==> src/rtl/fifo_sync_param_pkg.sv <==
// Shared definitions for the parametrised synchronous FIFO.
//   FIFO_WIDTH_DEF / FIFO_DEPTH_DEF : default data width and entry count
//   fifo_mode_t                     : read mode, standard (registered) or first-word-fall-through
//   cnt_w()                         : bits needed to hold an occupancy of 0..depth
package pack_FIFO;

   localparam int FIFO_WIDTH_DEF = 16;
   localparam int FIFO_DEPTH_DEF = 8;

   typedef enum logic {
      FIFO_STD  = 1'b0,
      FIFO_FWFT = 1'b1
   } fifo_mode_t;

   // Occupancy runs 0..depth inclusive, so one more state than the entry count.
   function automatic int cnt_w(input int depth);
      return $clog2(depth + 1);
   endfunction

endpackage

==> src/rtl/fifo_sync_param_storage.sv <==
// Register-array storage for fifo_sync_param.
//   clk   : write clock
//   we    : write enable, mem[waddr] <= wdata on the rising edge
//   waddr : write address (0..DEPTH-1)
//   wdata : write data
//   raddr : read address (0..DEPTH-1)
//   rdata : asynchronous read data, mem[raddr]
// No reset on the array: contents are only meaningful between the pointers.
module fifo_storage #(
   parameter int WIDTH = 16,
   parameter int DEPTH = 8,
   parameter int AW    = 3
) (
   input  logic             clk,
   input  logic             we,
   input  logic [AW-1:0]    waddr,
   input  logic [WIDTH-1:0] wdata,
   input  logic [AW-1:0]    raddr,
   output logic [WIDTH-1:0] rdata
);

   logic [WIDTH-1:0] mem [DEPTH];

   always_ff @(posedge clk) begin
      if (we) mem[waddr] <= wdata;
   end

   assign rdata = mem[raddr];

endmodule

==> src/rtl/fifo_sync_param.sv <==
// Parametrised single-clock FIFO with occupancy count, programmable
// almost-full/almost-empty thresholds, synchronous flush and selectable
// standard or first-word-fall-through read mode.
//   clk, rst     : clock, synchronous active-high reset
//   data_in      : write data, taken when wr_en && !full
//   wr_en, rd_en : write / read requests (rd_en is the pop acknowledge in FWFT)
//   flush        : synchronous clear of contents, below reset in priority
//   data_out     : STD: registered read data; FWFT: head word while !empty
//   rd_valid     : STD only, pulse marking a data_out update
//   count        : occupancy 0..FIFO_DEPTH
//   full, almostfull, empty, almostempty : decodes of registered count
//   overflow, underflow, wr_ack          : registered single-cycle pulses
module fifo_sync_param
   import pack_FIFO::*;
#(
   parameter int         FIFO_WIDTH = FIFO_WIDTH_DEF,
   parameter int         FIFO_DEPTH = FIFO_DEPTH_DEF,
   parameter int         AF_LEVEL   = FIFO_DEPTH - 2,
   parameter int         AE_LEVEL   = 2,
   parameter fifo_mode_t RD_MODE    = FIFO_STD
) (
   input  logic                             clk,
   input  logic                             rst,
   input  logic [FIFO_WIDTH-1:0]            data_in,
   input  logic                             wr_en,
   input  logic                             rd_en,
   input  logic                             flush,
   output logic [FIFO_WIDTH-1:0]            data_out,
   output logic                             rd_valid,
   output logic [cnt_w(FIFO_DEPTH)-1:0]     count,
   output logic                             full,
   output logic                             almostfull,
   output logic                             empty,
   output logic                             almostempty,
   output logic                             overflow,
   output logic                             underflow,
   output logic                             wr_ack
);

   localparam int CW = cnt_w(FIFO_DEPTH);
   localparam int AW = (FIFO_DEPTH > 1) ? $clog2(FIFO_DEPTH) : 1;

   if (FIFO_DEPTH < 4) begin : g_bad_depth
      $error("fifo_sync_param: FIFO_DEPTH=%0d must be >= 4", FIFO_DEPTH);
   end
   if (AF_LEVEL < 1 || AF_LEVEL > FIFO_DEPTH) begin : g_bad_af
      $error("fifo_sync_param: AF_LEVEL=%0d outside 1..%0d", AF_LEVEL, FIFO_DEPTH);
   end
   if (AE_LEVEL < 0 || AE_LEVEL > FIFO_DEPTH - 1) begin : g_bad_ae
      $error("fifo_sync_param: AE_LEVEL=%0d outside 0..%0d", AE_LEVEL, FIFO_DEPTH - 1);
   end

   logic [AW-1:0]         wr_ptr, rd_ptr, wr_ptr_nxt, rd_ptr_nxt;
   logic [FIFO_WIDTH-1:0] rd_data, dout_q;
   logic                  wr_acc, rd_acc, mem_we;

   // Status flags decode the registered count only.
   assign full        = (count == CW'(FIFO_DEPTH));
   assign empty       = (count == '0);
   assign almostfull  = (count >= CW'(AF_LEVEL));
   assign almostempty = (count <= CW'(AE_LEVEL));

   // Acceptance uses pre-edge state: a same-cycle read never frees a slot
   // for a write on a full FIFO, and a same-cycle write never feeds a read
   // on an empty one.
   assign wr_acc = wr_en && !full;
   assign rd_acc = rd_en && !empty;
   assign mem_we = wr_acc && !rst && !flush;

   // Depth need not be a power of two, so wrap explicitly.
   always_comb begin
      wr_ptr_nxt = (wr_ptr == AW'(FIFO_DEPTH - 1)) ? '0 : wr_ptr + AW'(1);
      rd_ptr_nxt = (rd_ptr == AW'(FIFO_DEPTH - 1)) ? '0 : rd_ptr + AW'(1);
   end

   fifo_storage #(
      .WIDTH (FIFO_WIDTH),
      .DEPTH (FIFO_DEPTH),
      .AW    (AW)
   ) u_storage (
      .clk   (clk),
      .we    (mem_we),
      .waddr (wr_ptr),
      .wdata (data_in),
      .raddr (rd_ptr),
      .rdata (rd_data)
   );

   always_ff @(posedge clk) begin
      if (rst) begin
         wr_ptr    <= '0;
         rd_ptr    <= '0;
         count     <= '0;
         dout_q    <= '0;
         rd_valid  <= 1'b0;
         wr_ack    <= 1'b0;
         overflow  <= 1'b0;
         underflow <= 1'b0;
      end else if (flush) begin
         // data_out deliberately holds across a flush.
         wr_ptr    <= '0;
         rd_ptr    <= '0;
         count     <= '0;
         rd_valid  <= 1'b0;
         wr_ack    <= 1'b0;
         overflow  <= 1'b0;
         underflow <= 1'b0;
      end else begin
         if (wr_acc) wr_ptr <= wr_ptr_nxt;
         if (rd_acc) rd_ptr <= rd_ptr_nxt;
         if (wr_acc && !rd_acc)      count <= count + CW'(1);
         else if (rd_acc && !wr_acc) count <= count - CW'(1);
         if (RD_MODE == FIFO_STD && rd_acc) dout_q <= rd_data;
         rd_valid  <= (RD_MODE == FIFO_STD) && rd_acc;
         wr_ack    <= wr_acc;
         overflow  <= wr_en && full;
         underflow <= rd_en && empty;
      end
   end

   // FWFT shows the head word straight from the array; while empty it
   // falls back to the (reset-cleared) register so the output stays defined.
   assign data_out = (RD_MODE == FIFO_FWFT && !empty) ? rd_data : dout_q;

endmodule

==> config.mk <==
export PLATFORM = ihp-sg13g2
export DESIGN_NAME = fifo_sync_param
export DESIGN_NICKNAME = d
export VERILOG_FILES = /design/src/rtl/fifo_sync_param_pkg.sv /design/src/rtl/fifo_sync_param_storage.sv /design/src/rtl/fifo_sync_param.sv
export SDC_FILE = /design/constraint.sdc
export NUM_CORES = 1
export LEC_CHECK = 0
export BUFFER_PORTS_ARGS = -buffer_cell sg13g2_buf_2
export CAP_MARGIN = 20
export CORE_ASPECT_RATIO = 1.1
export CORE_UTILIZATION = 25
export DETAILED_ROUTE_END_ITERATION = 7
export PLACE_DENSITY = 0.48
export SLEW_MARGIN = 20
export SYNTH_ARGS = -nofsm -noshare
export SYNTH_HDL_FRONTEND = slang
export SYNTH_SLANG_ARGS = --single-unit
export TNS_END_PERCENT = 5
==> constraint.sdc <==
create_clock -name clk -period 2.7 [get_ports clk]
set_clock_uncertainty 0.1 [all_clocks]
set_input_delay 0.54 -clock clk [delete_from_list [all_inputs] [get_ports clk]]
set_output_delay 0.54 -clock clk [all_outputs]
set_load 0.05 [all_outputs]
==> results.md, run 1 <==
* CTS tree: built
* Metal2 Usage GRT at 11.14%
* Setup Viol. Count Final at 0
* Vias at 4243
* Largest cells by area after synthesis: dfrbpq_1 58%, mux2_1 17%, mux4_1 9.2%
* Metal4 Wirelength at 130 um
* Max-cap violations at 0
* # rows at 63
* Avg WL per Cell at 32.55 um
* Routing usage on Metal4 at 0%
* Hold path cells at 2
* Worst Setup SP: count[1]$_SDFFE_PP0P_
* Synth-to-layout area growth at 20.15%
* Clock slew at reported path FFs at 30 ps
* Most common cell in the netlist: dfrbpq_1
* Failing checks: fanout limit
* TAP cells at 0
* Critical Path RT at 2060 ps
* Buffers on Ports at 48
* Crit-path max FO at 7
* Reg2Reg Depth at 7
* Crit path arrival time at 1350 ps
* Max-fanout violation count at 1
* Most Crowded Layer GR: Metal2
* Power density over the cells at 386.6 mW/mm2
* Detail Route Antenna Nets at 0
* Die Width at 254.8 um
* Routed wl Metal3 at 11530 um
* Placed Instances at 700
* CTS Hold Bufs at 0
* Core area at 0.05224 mm2
* Worst min path class: flop to flop
* Synth Area per Inst at 26.37 um2
* Main synth FF type: dfrbpq_1
* ANT cells at 0
* Cts bufs inserted at 49
* Post-cts repair resize count at 0
* Final Critical Period at 1989 ps
* Max VDD drop at 15580 uV
* Origin of the critical flop-to-flop path: count[2]$_SDFFE_PP0P_
* Worst R2R End: u_storage.mem[3][10]$_DFFE_PP_
* Crit start category: flop
* Clock buffer depth at 3
* DR iter-0 viols at 181
* Die height at 276.8 um
* Setup crit end kind: output port
* Share of the synthesized area in the top cell type at 58.24%
* Vias in the first global route at 4782
* CTS Root Buffer Type: buf_8
* RePlAce Congestion at 0.4503
* Leading cell types by count after synthesis: 158 x dfrbpq_1, 128 x mux2_1, 41 x nand2_1, 32 x mux4_1, 22 x buf_1
* Clock sink total at 158
* #FFs+latches synth at 158
* Non-Filler Instances at 751
* Via/cell ratio at 5.650
* Detailed placer's ending HPWL at 17430 um
* Largest net degree at the start of global routing at 17
* Setup bufs post-CTS at 0
* Drt pass-1 iters at 5
* # nets final at 772
* Final hold vios at 0
* Filler instances at 3376
* Tcrit/Tclk final at 73.66%
* Metal3 Use GR at 8.066%
* Global-route wire length before repair at 36430 um
* Ports at 49
* Initial core utilization at 25.44%
* Worst Hold Path EP: data_out[15]$_SDFFE_PP0P_
* R2R setup slack at 780 ps
* Max Clock Freq at 0.5028 GHz
* Pin slew with the least headroom to its limit at 656.5 ps
* RSZ-0062 raised after global routing: no
* DIE AREA at 0.07054 mm2
* Most area-hungry cell type in the Yosys netlist: dfrbpq_1
* Post-Syn Instances at 504
* Pins Over Slew Limit at 0
* Global router's overall resource usage at 4.733%
* CTS H-tree lvls at 5
* Metal2 WL at 12790 um
* Leakage at 2358 nW
* Syn. warnings at 1
* Outcome: finished, violations left
* Routed WL at 24450 um
* Seq/Total Area, Yosys at 58.24%
* Global route overflow at 0
* Hold Path Origin: data_out[15]$_SDFFE_PP0P_
* Syn Std Cell Area at 0.01329 mm2
* Share of cells above drive strength 1 at 14.91%
* Rel. slew slack at 73.82%
* Drc violations at 0
* Unique masters post-synth at 35
* Initial antenna violation count at 0
* TNS Setup at 0 ps
* Worst skew pair latency at 380 ps
* Critical path class: flop to output port
-- placed cells by master (no fill, tap or decap) --
master      n
or4_2       1
and2_1      2
buf_4       1
mux2_1    128
a221oi_1    2
nor4_2      1
inv_4       1
nand2_1    41
or4_1       1
or3_1       3
mux4_1     32
xor2_1      4
a21oi_1     8
buf_16     16
inv_1       6
and4_1      4
dfrbpq_1  158
nand3_1     6
nor2b_1     4
buf_8      33
nor3_1      4
a22oi_1    18
inv_8       1
a21o_1      2
tiehi     158
a21oi_2     1
or2_2       1
nor2_1     10
or3_2       1
o21ai_1     6
nand4_1     2
nor4_1      2
nand2_2     1
buf_1      38
buf_2      54
-- cells by family after synthesis --
logic type	Yosys count	share of synthesized area, %
multiplexers	160	26.65
flip-flops	158	58.24
AND/OR/NAND/NOR	84	5.598
buffers and inverters	60	6.075
AO/OA/AOI/OAI	37	2.944
XOR/XNOR	4	0.4369
other	1	0.05461
-- sequential cells by signal, indices dropped and copies added (netlist names) --
signal	flops
rd_valid	1
data_out	16
wr_ack	1
rd_ptr	3
u_storage.mem	128
count	4
underflow	1
wr_ptr	3
overflow	1
-- power by group --
part	internal [W]	switching [W]	total, W
registers	0.00333	0.0000416	0.00337
logic	0.000127	0.000115	0.000242
clock network	0.00176	0.000803	0.00256
total	0.00521	0.000959	0.00617
-- stage by stage --
stage	cell area (um2)	utilization [%]	hold WS, ps	setup slack, ps	power [W]
floorplan	14430	-	198.6	1165	0.003583
finish	15970	30.57	181.9	711.2	0.006173
detailed placement	14450	27.67	177.8	547.0	0.003636
global placement	14450	27.67	175.0	601.5	0.003636
CTS	15970	30.57	186.9	671.9	0.006218
global route	15970	30.57	196.5	547.3	0.006362
-- cell type report --
class / instances / area, um2 / share of cell area, %
multi-input combinational: 285 / 4736 / 29.66
sequential: 158 / 7740 / 48.47
tie: 158 / 1147 / 7.181
timing repair buffer: 93 / 780.2 / 4.886
clock buffer: 49 / 1504 / 9.419
clock inverter: 2 / 10.89 / 0.06817
inverter: 6 / 50.80 / 0.3181
-- worst max path at each step --
stage	endpoint	cells after the start
floorplan	u_storage.mem[2][10]$_DFFE_PP_	6
global placement	u_storage.mem[3][10]$_DFFE_PP_	6
detailed placement	u_storage.mem[3][10]$_DFFE_PP_	6
CTS	full	5
global route	full	5
finish	full	5
-- routing by layer --
layer	share of wire (%)	vias up
Metal4	0.53	0
Metal2	52	1896
Metal1	-	2321
Metal5	0	-
Metal3	47	26
-- worst max-delay path, cell delays in order (launching register included) --
cell,delay (ps)
dfrbpq_1,220
nor3_1,190
nand2_2,180
inv_4,70
buf_1,130
buf_2,180
Power figures use the tool's default switching activity.
==> run 2, diff against run 1 <==
--- a/config.mk
+++ b/config.mk
@@ -10,7 +10,7 @@
 export CORE_ASPECT_RATIO = 1.1
 export CORE_UTILIZATION = 25
 export DETAILED_ROUTE_END_ITERATION = 7
-export PLACE_DENSITY = 0.48
+export PLACE_DENSITY = 0.5
 export SLEW_MARGIN = 20
 export SYNTH_ARGS = -nofsm -noshare
 export SYNTH_HDL_FRONTEND = slang
==> constraint.sdc (replaced) <==
create_clock -name clk -period 1.6 [get_ports clk]
set_clock_uncertainty 0.1 [all_clocks]
set_input_delay 0.32 -clock clk [delete_from_list [all_inputs] [get_ports clk]]
set_output_delay 0.32 -clock clk [all_outputs]
set_load 0.05 [all_outputs]
==> results.md, run 2 (same netlist as run 1, synthesis figures left out) <==
* Clock slew at reported path FFs at 30 ps (about the same)
* Worst skew pair latency at 380 ps (about the same)
* Worst min path class: primary input to flop
* Leakage at 2349 nW (-0.37%)
* RePlAce Congestion at 0.4515 (+0.27%)
* Net Sw Power at 0.001589 W (+66%)
* Max-fanout violation count at 1 (unchanged)
* Setup Viol. Count Final at 0 (unchanged)
* Worst R2R End: u_storage.mem[2][15]$_DFFE_PP_
* TAP cells at 0 (unchanged)
* CP max-delay cell: or4_2
* Commonest non-fill, non-tap cell in the layout: tiehi
* Crit path arrival time at 1070 ps (-280 ps)
* Buffers on Ports at 48 (unchanged)
* Final core utilization at 31.30% (+0.74 points)
* Sw Share at 15.29% (-0.25 points)
* DP Worst Slack at 52.68 ps (-494.3 ps)
* Pin slew with the least headroom to its limit at 395.1 ps (-261.4 ps)
* Crit start category: flop
* Critical path class: flop to output port
* DIE AREA at 0.07054 mm2 (unchanged)
* Area after DPL at 0.01475 mm2 (+2.0%)
* Vias in the first global route at 4792 (+0.21%)
* Vias at 4288 (+1.1%)
* Power density over the cells at 635.5 mW/mm2 (+64%)
* Final worst slack at 114.6 ps (-596.6 ps)
* Drc violations at 0 (unchanged)
* Setup crit end: empty
* Pins Over Slew Limit at 0 (unchanged)
* Share of cells above drive strength 1 at 18.66% (+3.7 points)
* Synth-to-layout area growth at 23.04%
* Flop pwr share at 54.7% (about the same)
* Routed WL at 24000 um (-1.8%)
* CTS tree: built
* Final hold vios at 0 (unchanged)
* Worst Setup SP: count[2]$_SDFFE_PP0P_
* Detailed placer's ending HPWL at 17380 um (-0.24%)
* # nets final at 782 (+1.3%)
* Global router's overall resource usage at 4.628% (-0.10 points)
* Via/cell ratio at 5.635 (-0.27%)
* Outcome: finished, violations left
* Clock sink total at 158 (unchanged)
* Detail Route Antenna Nets at 0 (unchanged)
* Drt pass-1 iters at 4 (-1)
* Final Critical Period at 1485 ps
* Reg2Reg Depth at 5 (-2)
* CTS H-tree lvls at 5 (unchanged)
* Origin of the critical flop-to-flop path: wr_ptr[2]$_SDFFE_PP0P_
* Metal2 WL at 12730 um (-0.46%)
* Max-cap violations at 0 (unchanged)
* Slowest stage delay, CP at 360 ps (+140 ps)
* Clock power frac at 41.3% (-0.2 points)
* RSZ-0062 raised after global routing: yes
* Post-route cell area at 0.01635 mm2 (+2.4%)
* Die height at 276.8 um (unchanged)
* Core area at 0.05224 mm2 (unchanged)
* Tcrit/Tclk final at 92.84%
* Initial core utilization at 25.44% (unchanged)
* Internal power at 0.008802 W (+69%)
* Flip-flop and latch area at 0.007744 mm2 (about the same)
* CTS Root Buffer Type: buf_8
* Failing checks: fanout limit
* Commonest cells after routing, fill and taps aside: 158 x tiehi, 156 x dfrbpq_1, 128 x mux2_1, 58 x buf_2, 47 x buf_8
* Crit-path max FO at 7 (unchanged)
* Area of the multi-input gates at 0.004748 mm2 (+0.27%)
* Largest net degree at the start of global routing at 17 (unchanged)
* Initial antenna violation count at 0 (unchanged)
* Global-route wire length before repair at 36100 um (-0.91%)
* Rel. slew slack at 84.24% (+10 points)
* Max Clock Freq at 0.6732 GHz
* Routed wl Metal3 at 11150 um (-3.3%)
* Filler instances at 3326 (-1.5%)
* Metal4 Wirelength at 122 um (-6.2%)
* Die Width at 254.8 um (unchanged)
* Final hold slack at 92.80 ps (-89.13 ps)
* Non-Filler Instances at 761 (+1.3%)
* Clock buffer depth at 3 (unchanged)
* Placed Instances at 707 (+1.0%)
* Cells along the critical path: or4_2, inv_8, buf_8
* Max VDD drop at 6127 uV (-61%)
* # rows at 63 (unchanged)
* Largest Register: u_storage.mem
* Avg WL per Cell at 31.53 um (-3.1%)
* ANT cells at 0 (unchanged)
* Ports at 49 (unchanged)
* Max reg flops at 128 (unchanged)
* Global route overflow at 0 (unchanged)
* Setup crit end kind: output port
* Cts bufs inserted at 49 (unchanged)
* DR iter-0 viols at 173 (-4.4%)
* Critical Path RT at 1180 ps (-880 ps)
* R2R setup slack at 200 ps (-580 ps)
* Logic pwr share at 4.0% (about the same)
run 2: cell types whose count changed in the layout (fill, tap and decap cells not counted), sizes merged:
cell and delta:
buf +9, dlygate4sd3 +1
run 2: final cells by class:
cell class | instances | share of cell area (%)
Multi-Input combinational cell | 285 | 29.04
Clock buffer | 49 | 9.198
Inverter | 6 | 0.3107
Clock inverter | 2 | 0.06657
Tie cell | 158 | 7.012
Sequential cell | 158 | 47.35
Timing Repair Buffer | 103 | 7.023
run 2: routing by layer:
layer,vias to the layer above,global-route usage (%),part of all wire [%]
Metal2,1919,10.99,53
Metal3,27,7.815,46
Metal4,0,0,0.51
Metal5,-,0,0
Metal1,2342,-,-
run 2: how the worst min path moves through the flow:
stage	start	to	slack (ps)	cells past startpoint
final	wr_en	wr_ptr[0]$_SDFFE_PP0P_	90	3
after global routing	wr_en	wr_ptr[0]$_SDFFE_PP0P_	40	3
after CTS	rd_en	rd_valid$_SDFF_PP0_	10	3
after detailed placement	data_out[15]$_SDFFE_PP0P_	data_out[15]$_SDFFE_PP0P_	180	2
after global placement	data_out[0]$_SDFFE_PP0P_	data_out[0]$_SDFFE_PP0P_	180	2
after floorplan	u_storage.mem[4][10]$_DFFE_PP_	u_storage.mem[4][10]$_DFFE_PP_	200	1
run 2: timing repair:
action	4_1_cts	5_1_grt
setup endpoints to repair	2	4
gates resized for setup	4	10
pin swaps	3	2
hold buffers	0	1
endpoints found under the hold margin	0	2
setup buffers	1	1
run 2: power groups by stage:
stage / registers (W) / logic [W] / clock network [W]
2_1_floorplan: 0.00572 / 0.000325 / 0
3_3_place_gp: 0.00573 / 0.000407 / 0
3_5_place_dp: 0.00573 / 0.000408 / 0
4_1_cts: 0.00568 / 0.000410 / 0.00436
5_1_grt: 0.00570 / 0.000457 / 0.00456
6_report: 0.00568 / 0.000416 / 0.00429
run 2: worst max-delay path, delay by kind of cell (launching register included):
kind	cells	cell delay, ps
buf+inv	2	130
simple gates	1	360
flops	1	200
run 2: per-stage QoR:
stage | TNS (ps) | total power [W]
5_1_grt | -5.768 | 0.01072
6_report | 0 | 0.01039
4_1_cts | 0 | 0.01046
3_5_place_dp | 0 | 0.006136
2_1_floorplan | 0 | 0.006046
3_3_place_gp | 0 | 0.006134
==> run 3, diff against run 2 <==
--- a/config.mk
+++ b/config.mk
@@ -10,7 +10,7 @@
 export CORE_ASPECT_RATIO = 1.1
 export CORE_UTILIZATION = 25
 export DETAILED_ROUTE_END_ITERATION = 7
-export PLACE_DENSITY = 0.5
+export PLACE_DENSITY = 0.48
 export SLEW_MARGIN = 20
 export SYNTH_ARGS = -nofsm -noshare
 export SYNTH_HDL_FRONTEND = slang
==> constraint.sdc (replaced) <==
create_clock -name clk -period 1.4 [get_ports clk]
set_clock_uncertainty 0.1 [all_clocks]
set_input_delay 0.28 -clock clk [delete_from_list [all_inputs] [get_ports clk]]
set_output_delay 0.28 -clock clk [all_outputs]
set_load 0.05 [all_outputs]
==> results.md, run 3 (same netlist as run 1, synthesis figures left out) <==
* Cells along the critical path: buf_2, or4_1, inv_8, buf_16
* Initial antenna violation count at 0 (unchanged)
* Routing usage on Metal4 at 0% (unchanged)
* Rel. slew slack at 88.56% (+4.3 points)
* Filler instances at 3321 (-0.15%)
* Worst Path Buf+Inv at 3 (+1)
* Max VDD drop at 5208 uV (-15%)
* Critical Path RT at 1020 ps (-160 ps)
* Slowest stage delay, CP at 290 ps (-70 ps)
* Clock sink total at 158 (unchanged)
* RSZ-0062 raised after global routing: yes
* Worst min path class: primary input to flop
* # nets final at 806 (+3.1%)
* Max-fanout violation count at 1 (unchanged)
* Metal2 Usage GRT at 10.48% (-0.51 points)
* Max-cap violations at 0 (unchanged)
* Die Width at 254.8 um (unchanged)
* Power density over the cells at 712.0 mW/mm2 (+12%)
* Failing checks: fanout limit, setup timing
* Routed WL at 24100 um (+0.43%)
* Final worst slack at -40.85 ps (-155.5 ps)
* Buffers on Ports at 48 (unchanged)
* DR iter-0 viols at 147 (-15%)
* Via/cell ratio at 5.590 (-0.79%)
* Worst skew pair latency at 370 ps (about the same)
* Detail Route Antenna Nets at 0 (unchanged)
* RePlAce Congestion at 0.4553 (+0.84%)
* DIE AREA at 0.07054 mm2 (unchanged)
* Largest net degree at the start of global routing at 17 (unchanged)
* Power Total at 0.01192 W (+15%)
* Hold path cells at 2 (-1)
* CP max-delay cell: or4_1
* Tcrit/Tclk final at 102.9%
* Final hold vios at 0 (unchanged)
* Pin slew with the least headroom to its limit at 286.9 ps (-108.2 ps)
* Drt pass-1 iters at 4 (unchanged)
* Largest Register: u_storage.mem
* Post-route cell area at 0.01674 mm2 (+2.4%)
* Crit start category: flop
* Share of cells above drive strength 1 at 20.10% (+1.4 points)
* Crit-path max FO at 3 (-4)
* CTS Hold Bufs at 0 (unchanged)
* Crit path arrival time at 1060 ps (about the same)
* Vias at 4394 (+2.5%)
* Outcome: finished, violations left
* TAP cells at 0 (unchanged)
* Reg2Reg Depth at 8 (+3)
* Setup crit end kind: output port
* Metal3 Use GR at 8.268% (+0.45 points)
* Final core utilization at 32.04% (+0.74 points)
* Global-route wire length before repair at 36300 um (+0.56%)
* Ports at 49 (unchanged)
* Critical path class: flop to output port
* Crit path depth at 4 (+1)
* Detailed placer's ending HPWL at 17720 um (+1.9%)
* Non-Filler Instances at 786 (+3.3%)
* Most Crowded Layer GR: Metal2
* Final Critical Period at 1441 ps
* ANT cells at 0 (unchanged)
* Placed Instances at 732 (+3.5%)
* Leakage at 2331 nW (-0.75%)
* Synth-to-layout area growth at 25.95%
* Final hold slack at 62.87 ps (-29.93 ps)
* Commonest non-fill, non-tap cell in the layout: tiehi
* Clock buffer depth at 3 (unchanged)
* Max reg flops at 128 (unchanged)
* Global router's overall resource usage at 4.643% (+0.015 points)
* # rows at 63 (unchanged)
* Setup Viol. Count Final at 2 (+2)
* Avg WL per Cell at 30.66 um (-2.8%)
* Pins Over Slew Limit at 0 (unchanged)
* Drc violations at 0 (unchanged)
* Area of the multi-input gates at 0.004756 mm2 (+0.15%)
* Max Clock Freq at 0.6940 GHz
* Initial core utilization at 25.44% (unchanged)
* CP delay by family, top: simple AND/OR/NAND/NOR gates
* Commonest cells after routing, fill and taps aside: 158 x tiehi, 156 x dfrbpq_1, 128 x mux2_1, 57 x buf_2, 53 x buf_8
* CTS Root Buffer Type: buf_8
* CTS tree: built
* Flip-flop and latch area at 0.007744 mm2 (unchanged)
* Vias in the first global route at 4964 (+3.6%)
* CTS H-tree lvls at 5 (unchanged)
* Cts bufs inserted at 49 (unchanged)
* Area after DPL at 0.01503 mm2 (+1.9%)
* Global route overflow at 0 (unchanged)
* Core area at 0.05224 mm2 (unchanged)
* Clock slew at reported path FFs at 30 ps (about the same)
* Die height at 276.8 um (unchanged)
## run 3: changes by cell type in the layout (fill, tap and decap cells not counted), sizes merged
cell and delta:
buf +26, dlygate4sd3 -1
## run 3: final timing paths
check / from / end / slack, ps
worst max-delay path: count[0]$_SDFFE_PP0P_ / empty / -40
worst min-delay path: data_in[15] / u_storage.mem[1][15]$_DFFE_PP_ / 60
worst max register to register: count[0]$_SDFFE_PP0P_ / data_out[14]$_SDFFE_PP0P_ / 0
worst min register to register: data_out[2]$_SDFFE_PP0P_ / data_out[2]$_SDFFE_PP0P_ / 180
## run 3: cell type report
cell class / instances / share of cell area [%]
multi-input cells: 285 / 28.41
tie cells: 158 / 6.850
inverters: 6 / 0.3035
flip-flops and latches: 158 / 46.26
clock inverters: 2 / 0.06503
repair buffers: 127 / 9.083
clock buffers: 50 / 9.029
## run 3: worst register-to-register path, delay by kind of cell, from the launching register on
family                 cells  stage delay, ps
buffers and inverters      4             460
flip-flops                 1             190
AO/OA/AOI/OAI              1             140
AND/OR/NAND/NOR            3             390
## run 3: timing repair
action / CTS / global route
pin swaps: 2 / 0
gates resized for setup: 24 / 7
endpoints found under the setup margin: 35 / 24
setup buffers: 2 / 0
## run 3: per-layer routing
layer | routed length, um | share of wire (%) | up-vias
Metal1 | - | - | 2394
Metal2 | 12280 | 51 | 1980
Metal3 | 11650 | 48 | 20
Metal4 | 175 | 0.73 | 0
Metal5 | 0 | 0 | -
## run 3: where the power goes
group / switching, W / total [W] / internal [W]
clock: 0.00153 / 0.00493 / 0.00340
combinational: 0.000228 / 0.000497 / 0.000269
sequential: 0.0000775 / 0.00649 / 0.00642
total: 0.00183 / 0.0119 / 0.0101
## run 3: metrics by stage
step	TNS (ps)	worst slack, ps
CTS	-368.3	-75.57
global route	-1387	-114.8
detailed placement	-8982	-313.8
global placement	-9739	-320.3
finish	-42.55	-40.85
floorplan	-312.6	-31.26
